--- config.mk ---
export PLATFORM = asap7
export DESIGN_NAME = gcd_operand_packer
export DESIGN_NICKNAME = d
export VERILOG_FILES = /design/src/rtl/gcd_pkg.sv /design/src/rtl/gcd_pair_fifo.sv /design/src/rtl/gcd_operand_packer.sv
export SDC_FILE = /design/constraint.sdc
export NUM_CORES = 1
export LEC_CHECK = 0
export BUFFER_PORTS_ARGS = -buffer_cell BUFx2_ASAP7_75t_R
export CAP_MARGIN = 25
export CELL_PAD_IN_SITES_DETAIL_PLACEMENT = 1
export CELL_PAD_IN_SITES_GLOBAL_PLACEMENT = 1
export CORE_MARGIN = 1
export CORE_UTILIZATION = 47
export CORNER = BC
export DETAILED_ROUTE_END_ITERATION = 7
export PLACE_DENSITY = 0.84
export SYNTH_ARGS = -nofsm -noshare
export SYNTH_HDL_FRONTEND = slang
export SYNTH_SLANG_ARGS = --single-unit
--- constraint.sdc ---
# times in ps, capacitances in fF
create_clock -name clk -period 240 [get_ports clk]
set_clock_uncertainty 15 [all_clocks]
set_input_delay 36 -clock clk [delete_from_list [all_inputs] [get_ports clk]]
set_output_delay 36 -clock clk [all_outputs]
set_load 2 [all_outputs]
--- src/rtl/gcd_pkg.sv ---
// Shared types and constants for the GCD operand packer and its pair FIFO.
package gcd_pkg;

    localparam int GCD_WIDTH = 16;

    typedef struct packed {
        logic [GCD_WIDTH-1:0] a;
        logic [GCD_WIDTH-1:0] b;
    } gcd_pair_t;

    typedef enum logic {
        WAIT_A = 1'b0,
        WAIT_B = 1'b1
    } gcd_state_t;

    function automatic logic [7:0] sat_inc8(input logic [7:0] v);
        return (v == 8'hFF) ? v : v + 8'd1;
    endfunction

endpackage

--- src/rtl/gcd_pair_fifo.sv ---
// Generic registered FIFO; pointers carry one extra wrap bit to tell full from empty.
module gcd_pair_fifo #(
    parameter int DEPTH = 2,
    parameter int DW    = 32
) (
    input  logic          clk,
    input  logic          rst,
    input  logic          flush,
    input  logic          push,
    input  logic [DW-1:0] wr_data,
    input  logic          pop,
    output logic [DW-1:0] rd_data,
    output logic          full,
    output logic          empty
);

    localparam int          AW      = $clog2(DEPTH);
    localparam logic [AW:0] PTR_ONE = {{AW{1'b0}}, 1'b1};

    logic [AW:0]   wr_ptr;
    logic [AW:0]   rd_ptr;
    logic [DW-1:0] mem [DEPTH];
    logic          do_push;
    logic          do_pop;

    assign do_push = push && !full && !flush;
    assign do_pop  = pop && !empty && !flush;

    // NOTE: non-blocking assignments keep every register updating from pre-edge values.
    always_ff @(posedge clk or posedge rst) begin
        if (rst) begin
            wr_ptr <= '0;
            rd_ptr <= '0;
        end else if (flush) begin
            wr_ptr <= '0;
            rd_ptr <= '0;
        end else begin
            if (do_push) wr_ptr <= wr_ptr + PTR_ONE;
            if (do_pop)  rd_ptr <= rd_ptr + PTR_ONE;
        end
    end

    // NOTE: storage is not reset; the empty mask below keeps stale entries off rd_data.
    always_ff @(posedge clk) begin
        if (do_push) mem[wr_ptr[AW-1:0]] <= wr_data;
    end

    assign empty   = (wr_ptr == rd_ptr);
    assign full    = (wr_ptr[AW] != rd_ptr[AW]) && (wr_ptr[AW-1:0] == rd_ptr[AW-1:0]);
    assign rd_data = empty ? '0 : mem[rd_ptr[AW-1:0]];

endmodule

--- src/rtl/gcd_operand_packer.sv ---
// Pairs consecutive operands into {first, second} words for the GCD engine.
// Define GCD_ZERO_FILTER_EN to drop pairs containing a zero operand and expose drop_cnt.
module gcd_operand_packer
    import gcd_pkg::*;
#(
    parameter int DEPTH = 2,
    parameter int WIDTH = GCD_WIDTH
) (
    input  logic               clk,
    input  logic               rst,
    input  logic               flush,
    input  logic               in_valid,
    input  logic [WIDTH-1:0]   in_data,
    output logic               in_ready,
    output logic               out_valid,
    output logic [2*WIDTH-1:0] out_data,
    input  logic               out_ready
`ifdef GCD_ZERO_FILTER_EN
    ,
    output logic [7:0]         drop_cnt
`endif
);

    gcd_state_t       state;
    logic [WIDTH-1:0] hold;
    logic             fifo_full;
    logic             fifo_empty;
    logic             zero_pair;
    logic             in_xfer;
    logic             pair_done;
    logic             push;

`ifdef GCD_ZERO_FILTER_EN
    assign zero_pair = (hold == '0) || (in_data == '0);
`else
    assign zero_pair = 1'b0;
`endif

    // A zero pair is never stored, so it may complete even when the FIFO is full.
    assign in_ready  = (state == WAIT_A) || !fifo_full || zero_pair;
    assign in_xfer   = in_valid && in_ready;
    assign pair_done = in_xfer && (state == WAIT_B) && !flush;
    assign push      = pair_done && !zero_pair;
    assign out_valid = !fifo_empty;

    always_ff @(posedge clk or posedge rst) begin
        if (rst) begin
            state <= WAIT_A;
            hold  <= '0;
        end else if (flush) begin
            state <= WAIT_A;
            hold  <= '0;
        end else if (in_xfer) begin
            case (state)
                WAIT_A: begin
                    hold  <= in_data;
                    state <= WAIT_B;
                end
                default: state <= WAIT_A;
            endcase
        end
    end

`ifdef GCD_ZERO_FILTER_EN
    always_ff @(posedge clk or posedge rst) begin
        if (rst) begin
            drop_cnt <= '0;
        end else if (pair_done && zero_pair) begin
            drop_cnt <= sat_inc8(drop_cnt);
        end
    end
`endif

    gcd_pair_fifo #(
        .DEPTH (DEPTH),
        .DW    (2 * WIDTH)
    ) u_fifo (
        .clk     (clk),
        .rst     (rst),
        .flush   (flush),
        .push    (push),
        .wr_data ({hold, in_data}),
        .pop     (out_ready),
        .rd_data (out_data),
        .full    (fifo_full),
        .empty   (fifo_empty)
    );

endmodule

==> results.txt, run 1 <==
The length of routed M3 wiring was 645 um; the standard cell core area was 120 um2. Detailed-route via count: 4,220. The category of the worst setup path capture point was a primary output.

The clock insertion delay at the later pin of the skew report was 48 ps; the number of hold violations in the final report was 2. The tools report the number of distinct library cells after synthesis as 26. The clock tree root driver cell was BUFx4_ASAP7_75t_R.

The flow ran to the end, but the final reports show violations. The final routed DRC violation total was 0. For the number of pins exceeding their max-slew limit in the final report, the log shows 0. In this run the critical register-to-register path is launched from u_fifo.rd_ptr[0]$_DFFE_PP0P_.

Global routing finished with a remaining overflow of 0. STA puts the critical path data required time at 189 ps. The number of warnings printed during yosys synthesis is 1.

The setup check on the worst reg-to-reg path leaves a slack of 10 ps. In this run the static leakage power is 40.2 nW. The flip-flop and latch count after synthesis was 85. The floorplan has 40 rows. The worst setup path is of the register to primary output kind. After detailed routing, the average wire length per cell comes to 2.07 um.

The first routing iteration left 97 violations. The number of buffers and inverters on the critical path is 3. After the last flow step, the layout net total stands at 550.

The count of nets left with antenna violations once routing finished came out at 0. In this run the power density over the cells is 24,900 nW/um2. Critical path launch point type: a register. The die is 13.1 um tall. The tools report the via count of the first global-routing pass as 4,133.

Detailed placement ended at an HPWL of 838 um. Setup violations remaining at the end of the flow were counted as 33. The repair_antennas step left the layout with diodes totalling 0. Counting the buffers created by CTS gives 9. For the pin with the worst max-slew slack, the measured transition is 134 ps. The area enclosed by the die boundary came out at 172 um2. The clock edge transition at the registers on the reported setup and hold paths was 20 ps.

The pre-antenna-repair detailed-routing pass consisted of 3 iterations. The wire length of the first global-routing pass is 2.01 mm, and the aggregate global-route resource usage is 8.78%. For this configuration, the core starts out at a cell density of 48.5%. The post-route netlist has 33.1% of its cells at a drive strength greater than 1. The logs give 55 for the number of placed I/O pins and 1.27 mm for the final wirelength. For this run, the register share of the synthesized area comes to 45.9%. The die boundary width came out at 13.1 um. Dividing the detail-routed via count by the number of cells gives 6.87. The class of the tightest hold or removal check is input pin to asynchronous set/reset pin.

Leaving out fill and tap cells, the most frequent cells in the layout are INVx1_ASAP7_75t_R (72), AND4x1_ASAP7_75t_R (65), DFFHQNx1_ASAP7_75t_R (64), BUFx3_ASAP7_75t_R (50), BUFx2_ASAP7_75t_R (49). The worst register-to-register path ends at u_fifo.mem[0][21]$_DFFE_PP_. The number of sinks handled by clock tree synthesis is 85.

The quantity of I/O buffers inserted on ports works out to 54. Detailed routing placed a total of 94 um of wire on M4. The ratio of final minimum period to clock period was 110%. The checks that failed: hold timing, setup timing.

The worst reg-to-reg path cell count works out to 7. On the critical path the largest part of the delay comes from buffers and inverters. TritonCTS built the clock tree. The maximum ir drop on the vdd rail is 0.00841 V.

The highest clock rate was 3780 MHz; the number of standard cells after synthesis was 431. The H-tree generated during clock tree synthesis spans 3 levels. The slack of the critical path was -24.6 ps; the area added between synthesis and finish was 19.3%.

Worst-path cell with the longest stage delay: DFFASRHQNx1_ASAP7_75t_R. The tools report the filler cell count in the final layout as 853. By instance count, the cell type seen most on the critical path is BUFx3_ASAP7_75t_R.

The congestion estimate from routability-driven global placement came to 0.548. Entering global routing, the biggest net connects 50 pins. After routing, the total negative slack on setup checks comes to -732 ps.

The mean instance size in the synthesized netlist came out at 0.135 um2. The detailed router put a total of 502 um of wire on M2. Data arrives at the worst endpoint at 214 ps. Setup repair after global routing could not meet its margin everywhere.

Traced cell by cell, the critical path runs through BUFx3 > XNOR2x1 > NAND2x2 > BUFx6f > OA211x2 > BUFx3. The mapped netlist covers 58.0 um2. The tools report the final-layout worst hold slack as -0.717 ps. Of all nets on the critical path, the largest fanout is 8.

The longest clock path from root to sink contains 2 buffers. The largest single stage delay on the critical path is 48 ps. Measured against its own limit, the worst slew margin works out to 58.1%. The worst path needs 265 ps of the cycle, external delays included. Leaving out fill and tap cells, the most frequent cell in the layout is INVx1_ASAP7_75t_R.

For the number of max-cap violations, the log shows 0.
## per-layer routing
metal | up-vias | share of wire [%] | GRT usage, %
M1 | 1666 | - | -
M2 | 2311 | 39 | 20.1
M3 | 210 | 51 | 18.0
M4 | 33 | 7.4 | 2.10
M5 | 0 | 2.2 | 2.61
M6 | 0 | 0 | 0
M7 | - | 0 | 0
## metrics by stage
stage                     std cells  power (mW)  setup WS (ps)  util (%)  area, um2
after detailed placement        564        1.29           22.0      53.3       63.7
after CTS                       607        1.70          -20.1      57.0       68.2
after global routing            614        1.77          -30.7      57.9       69.2
after global placement          564        1.28           24.4      53.3       63.7
after floorplan                 451        1.19           37.9         -       58.9
final                           614        1.72          -24.6      57.9       69.2
## worst register-to-register path: stages, from the launching register on
cell,delay (ps)
DFFASRHQNx1_ASAP7_75t_R,48
BUFx3_ASAP7_75t_R,20
XNOR2x1_ASAP7_75t_R,20
BUFx3_ASAP7_75t_R,17
AO211x2_ASAP7_75t_R,21
OR3x2_ASAP7_75t_R,27
BUFx3_ASAP7_75t_R,24
AOI21x1_ASAP7_75t_R,27
## cells by family after synthesis
kind of cell / count (synthesis) / share of synthesized area (%)
buffers and inverters: 112 / 11.3
AO/OA/AOI/OAI: 120 / 23.3
AND/OR/NAND/NOR: 108 / 18.0
XOR/XNOR: 5 / 1.43
other: 1 / 0.0754
flip-flops: 85 / 45.9
## sequential cells by signal, summed over array words and instances (netlist names)
| signal | cells |
|---|---|
| u_fifo.mem | 64 |
| hold | 16 |
| u_fifo.rd_ptr | 2 |
| u_fifo.wr_ptr | 2 |
| state | 1 |
## synthesized netlist by cell type
master / instances / area share [%]
AO21x1_ASAP7_75t_R: 22 / 3.3
XOR2x1_ASAP7_75t_R: 1 / 0.30
DFFASRHQNx1_ASAP7_75t_R: 21 / 14
XNOR2x1_ASAP7_75t_R: 1 / 0.30
XNOR2x2_ASAP7_75t_R: 2 / 0.55
AND2x2_ASAP7_75t_R: 1 / 0.15
OA211x2_ASAP7_75t_R: 34 / 6.8
OR3x2_ASAP7_75t_R: 2 / 0.35
BUFx6f_ASAP7_75t_R: 5 / 1.3
AND4x1_ASAP7_75t_R: 65 / 11
AOI21x1_ASAP7_75t_R: 34 / 6.8
AND3x1_ASAP7_75t_R: 3 / 0.45
AO211x2_ASAP7_75t_R: 1 / 0.40
AO21x2_ASAP7_75t_R: 10 / 1.8
OR4x1_ASAP7_75t_R: 2 / 0.35
BUFx2_ASAP7_75t_R: 28 / 3.5
OR3x1_ASAP7_75t_R: 2 / 0.30
TIEHIx1_ASAP7_75t_R: 1 / 0.075
DFFHQNx1_ASAP7_75t_R: 64 / 32
OAI21x1_ASAP7_75t_R: 1 / 0.20
INVx1_ASAP7_75t_R: 72 / 5.4
OA21x2_ASAP7_75t_R: 2 / 0.35
NAND2x1_ASAP7_75t_R: 33 / 5.0
AO22x1_ASAP7_75t_R: 16 / 3.6
XOR2x2_ASAP7_75t_R: 1 / 0.28
BUFx3_ASAP7_75t_R: 7 / 1.1
## how the worst max path moves through the flow
stage,depth (start not counted),to,startpoint
2_1_floorplan,4,out_data[10],u_fifo.rd_ptr[1]$_DFFE_PP0P_
3_3_place_gp,6,u_fifo.wr_ptr[0]$_DFFE_PP0P_,u_fifo.rd_ptr[0]$_DFFE_PP0P_
3_5_place_dp,5,out_data[19],u_fifo.wr_ptr[0]$_DFFE_PP0P_
4_1_cts,6,out_data[14],u_fifo.rd_ptr[0]$_DFFE_PP0P_
5_1_grt,6,out_data[4],u_fifo.rd_ptr[0]$_DFFE_PP0P_
6_report,6,out_data[3],u_fifo.rd_ptr[0]$_DFFE_PP0P_
## where the power goes
group	leakage [nW]	internal, mW	total, mW	switching (mW)
Clock	1.64	0.198	0.384	0.186
Combinational	26.6	0.281	0.526	0.245
Sequential	11.9	0.713	0.810	0.0971
Total	40.2	1.19	1.72	0.528
## final cells by class
| cell class | instances | area, um2 | share of cell area [%] |
|---|---|---|---|
| repair buffers | 107 | 9.29 | 13.4 |
| clock buffers | 14 | 1.85 | 2.68 |
| inverters | 72 | 3.15 | 4.55 |
| well taps | 80 | 2.33 | 3.37 |
| clock inverters | 2 | 0.146 | 0.211 |
| flip-flops and latches | 85 | 26.6 | 38.5 |
| multi-input cells | 233 | 24.9 | 36.0 |
| tie cells | 21 | 0.919 | 1.33 |
## timing repair
| action | in CTS | in global routing |
|---|---|---|
| setup endpoints to repair | 33 | 33 |
| setup buffers | 4 | 2 |
| cloned | 0 | 2 |
| pin swaps | 1 | 1 |
| hold buffers | 23 | 3 |
| endpoints found under the hold margin | 42 | 3 |
| gates resized for setup | 26 | 21 |
Note: power is estimated with default switching activity, not from simulation.
==> run 2: changes to the inputs <==
- BUFFER_PORTS_ARGS: -buffer_cell BUFx2_ASAP7_75t_R -> unset
- CORE_UTILIZATION: 47 -> 50
- DONT_BUFFER_PORTS: unset -> 1
- PLACE_DENSITY: 0.84 -> 0.83
==> run 2 against run 1 <==
The flow finishes with violations (setup timing). Final cell count shrank 4.9%. Critical path type unchanged. Critical endpoint is now out_data[9]. Sequential cell count unchanged. Combinational power shrank 15%. Global-route usage up 0.56 points. Via count is 2.3% lower. Worst setup slack better by 20 ps. Register-to-register slack better by 6 ps. Largest power group unchanged. Sequential power about the same. Highest routed layer unchanged. Non-clock buffer count down 28. Worst hold slack better by 3.9 ps.
==> results.txt, run 2 (synthesis results as in run 1) <==
The cell family with the largest share of critical-path delay was flip-flops (was buffers and inverters). The transition at the pin with the smallest max-transition slack was 138 ps (was 134 ps); the total power per unit cell area was 24,300 nW/um2 (was 24,900 nW/um2). The cell count after placement came out at 505 (was 564). The final setup TNS is -98.2 ps (was -732 ps). The starting density of the core came out at 51.5% (was 48.5%).

Worst-path cell with the longest stage delay: DFFASRHQNx1_ASAP7_75t_R (unchanged). The standard cell area after detailed placement was 59.5 um2 (was 63.7 um2). The highest clock rate came out at 4080 MHz (was 3780 MHz). The class of the tightest hold or removal check was input pin to asynchronous set/reset pin (unchanged). The logs give 39 (was 40) for the placement row count and 56.8% (was 58.1%) for the relative slew slack. The required time at the worst-slack endpoint is 189 ps (about the same), and the aggregate global-route resource usage is 9.34% (was 8.78%). The final instance count without filler cells was 584 (was 614). The category of the worst setup path capture point was a primary output (unchanged). The vertical die dimension came out at 12.8 um (was 13.1 um). For the post-placement setup slack, the log shows 30.9 ps (was 22.0 ps). Via count of the first global-routing pass: 3,978 (was 4,133).

The maximum fanout encountered on the critical timing path works out to 17 (was 8). The average routed wire per standard cell was 2.10 um (was 2.07 um). Final wirelength: 1.23 mm (was 1.27 mm). The clock tree root driver cell is BUFx4_ASAP7_75t_R (unchanged).

The area enclosed by the die boundary is 163 um2 (was 172 um2). The wire length of the first global-routing pass was 1.98 mm (was 2.01 mm); the flop-to-flop setup slack was 16 ps (was 10 ps). The tools report the slack of the critical path as -5.01 ps (was -24.6 ps). Commonest non-fill, non-tap cells in the layout: INVx1_ASAP7_75t_R (72), AND4x1_ASAP7_75t_R (65), DFFHQNx1_ASAP7_75t_R (64), BUFx2_ASAP7_75t_R (56) (was INVx1_ASAP7_75t_R (72), AND4x1_ASAP7_75t_R (65), DFFHQNx1_ASAP7_75t_R (64), BUFx3_ASAP7_75t_R (50), BUFx2_ASAP7_75t_R (49)).

The flow ran to the end, but the final reports show violations. The clock insertion delay at the later pin of the skew report was 48 ps (about the same). Length of the first detailed-routing pass in iterations: 3 (unchanged). The tools report the number of hold violations in the final report as 0 (was 2).

For the number of sinks handled by clock tree synthesis, the log shows 85 (unchanged). The worst reg-to-reg path cell count was 6 (was 7); the critical path buffer and inverter count was 2 (was 3). The final-layout worst hold slack was 3.18 ps (was -0.717 ps). The run gives 0.559 (was 0.548) as the weighted congestion at the end of routability-driven global placement. Quantity of I/O buffers inserted on ports: 0 (was 54).

Setup repair after global routing could not meet its margin everywhere. The die boundary width works out to 12.8 um (was 13.1 um). Terminus of the critical flop-to-flop path: u_fifo.mem[0][18]$_DFFE_PP_ (was u_fifo.mem[0][21]$_DFFE_PP_).

The iteration-0 DRC count of the detailed router came out at 95 (was 97). The HPWL after detailed placement is 808 um (was 838 um). The launch instance of the worst register-to-register path was u_fifo.wr_ptr[0]$_DFFE_PP0P_ (was u_fifo.rd_ptr[0]$_DFFE_PP0P_).

Most common cell after layout, fill and taps aside: INVx1_ASAP7_75t_R (unchanged). The filler cell count in the final layout was 813 (was 853). The leakage component of the power is 37.4 nW (was 40.2 nW), and the antenna diode instance count is 0 (unchanged). The tools report the number of placed I/O pins as 55 (unchanged). The run gives 9 (unchanged) as the number of buffers created by CTS.

The ratio of final minimum period to clock period works out to 102% (was 110%). Clock edge transition at the registers on the reported setup and hold paths: 19 ps (was 20 ps). Maximum ir drop on the vdd rail: 0.00951 V (was 0.00841 V).

The summed area of non-filler cells in the final layout came out at 66.3 um2 (was 69.2 um2). Critical path start-end classification: register to primary output (unchanged). The flip-flop count of the largest register, all copies and words added is 64 (unchanged), and the total of endpoints with negative setup slack in the final report is 31 (was 33).

The standard cell core area is 113 um2 (was 120 um2). The critical path launch point type is a register (unchanged). TritonCTS built the clock tree.

The run gives 0 (unchanged) as the number of pins exceeding their max-slew limit in the final report. Violated checks: setup timing (was hold timing, setup timing). The final critical-path required period is 245 ps (was 265 ps), and the total overflow reported by the global router is 0 (unchanged). The via density per instance is 7.06 (was 6.87). The area added between synthesis and finish was 14.3% (was 19.3%); the total power draw was 1.61 mW (was 1.72 mW). The share of layout cells above drive strength 1 works out to 29.4% (was 33.1%).

For the maximum number of buffers from clock root to sink, the log shows 2 (unchanged). For the final routed DRC violation total, the log shows 0 (unchanged). The final standard cell utilization of the core is 58.9% (was 57.9%). The worst stage delay on the critical path is 45 ps (was 48 ps), and the post-detailed-route count of antenna-violating nets is 0 (unchanged).

The count of nets after finishing is 522 (was 550), and the deepest level of the CTS H-tree is 3 (unchanged). The detailed-route via count was 4,123 (was 4,220); the maximum number of pins on one net before global-route repair was 67 (was 50). The run gives 194 ps (was 214 ps) as the data arrival time of the critical path.

The number of max-cap violations came out at 0 (unchanged). Crit path cell chain: BUFx3 > XNOR2x1 > NAND2x2 > BUFx6f > OA211x2 (was BUFx3 > XNOR2x1 > NAND2x2 > BUFx6f > OA211x2 > BUFx3).
## run 2: cell types whose count changed in the layout (fill, tap and decap cells not counted), moves of 2 or more
cell / change
BUFx8_ASAP7_75t_R: +2
BUFx4f_ASAP7_75t_R: -2
BUFx6f_ASAP7_75t_R: -3
BUFx2_ASAP7_75t_R: +7
INVx4_ASAP7_75t_R: +2
BUFx3_ASAP7_75t_R: -34
## run 2: worst reg2reg max path, stage delays in order (launching register included)
cell,delay (ps)
DFFASRHQNx1_ASAP7_75t_R,50
BUFx3_ASAP7_75t_R,19
BUFx3_ASAP7_75t_R,25
INVx1_ASAP7_75t_R,21
OR3x2_ASAP7_75t_R,29
BUFx3_ASAP7_75t_R,24
AOI21x1_ASAP7_75t_R,28
## run 2: area by class of cell
class                      instances  area (um2)  area share [%]
clock inverter                     4       0.350           0.528
clock buffer                      12        1.50            2.26
sequential                        85        26.6            40.1
tap                               78        2.27            3.43
tie                               21       0.919            1.39
timing repair buffer              79        6.62            9.98
inverter                          72        3.15            4.75
multi-input combinational        233        24.9            37.5
## run 2: per-layer routing
metal	track usage, %	wire length [um]
M5	2.98	36
M4	2.23	92
M7	0	0
M2	21.3	479
M6	0	0
M3	19.1	618
## run 2: power breakdown
group / internal, mW / leakage [nW] / switching (mW) / total [mW]
clock network: 0.166 / 1.48 / 0.191 / 0.357
logic: 0.220 / 24.0 / 0.230 / 0.449
registers: 0.713 / 11.9 / 0.0948 / 0.808
## run 2: how the worst max path moves through the flow
stage | startpoint | endpoint | slack [ps] | cells after the start
detailed placement | u_fifo.wr_ptr[0]$_DFFE_PP0P_ | u_fifo.mem[0][18]$_DFFE_PP_ | 31 | 5
global route | u_fifo.rd_ptr[0]$_DFFE_PP0P_ | out_data[9] | -12 | 5
floorplan | u_fifo.rd_ptr[1]$_DFFE_PP0P_ | out_data[10] | 38 | 4
CTS | u_fifo.rd_ptr[0]$_DFFE_PP0P_ | out_data[13] | -4 | 5
global placement | u_fifo.wr_ptr[0]$_DFFE_PP0P_ | u_fifo.mem[0][17]$_DFFE_PP_ | 33 | 5
finish | u_fifo.rd_ptr[0]$_DFFE_PP0P_ | out_data[9] | -5 | 5
## run 2: repair_timing
| item | 4_1_cts | 5_1_grt |
|---|---|---|
| cloned | 0 | 0 |
| hold buffers | 56 | 0 |
| endpoints found under the hold margin | 73 | 0 |
| resized for setup | 6 | 1 |
| setup endpoints to repair | 33 | 32 |
| setup buffers | 6 | 1 |
| pin swaps | 1 | 1 |
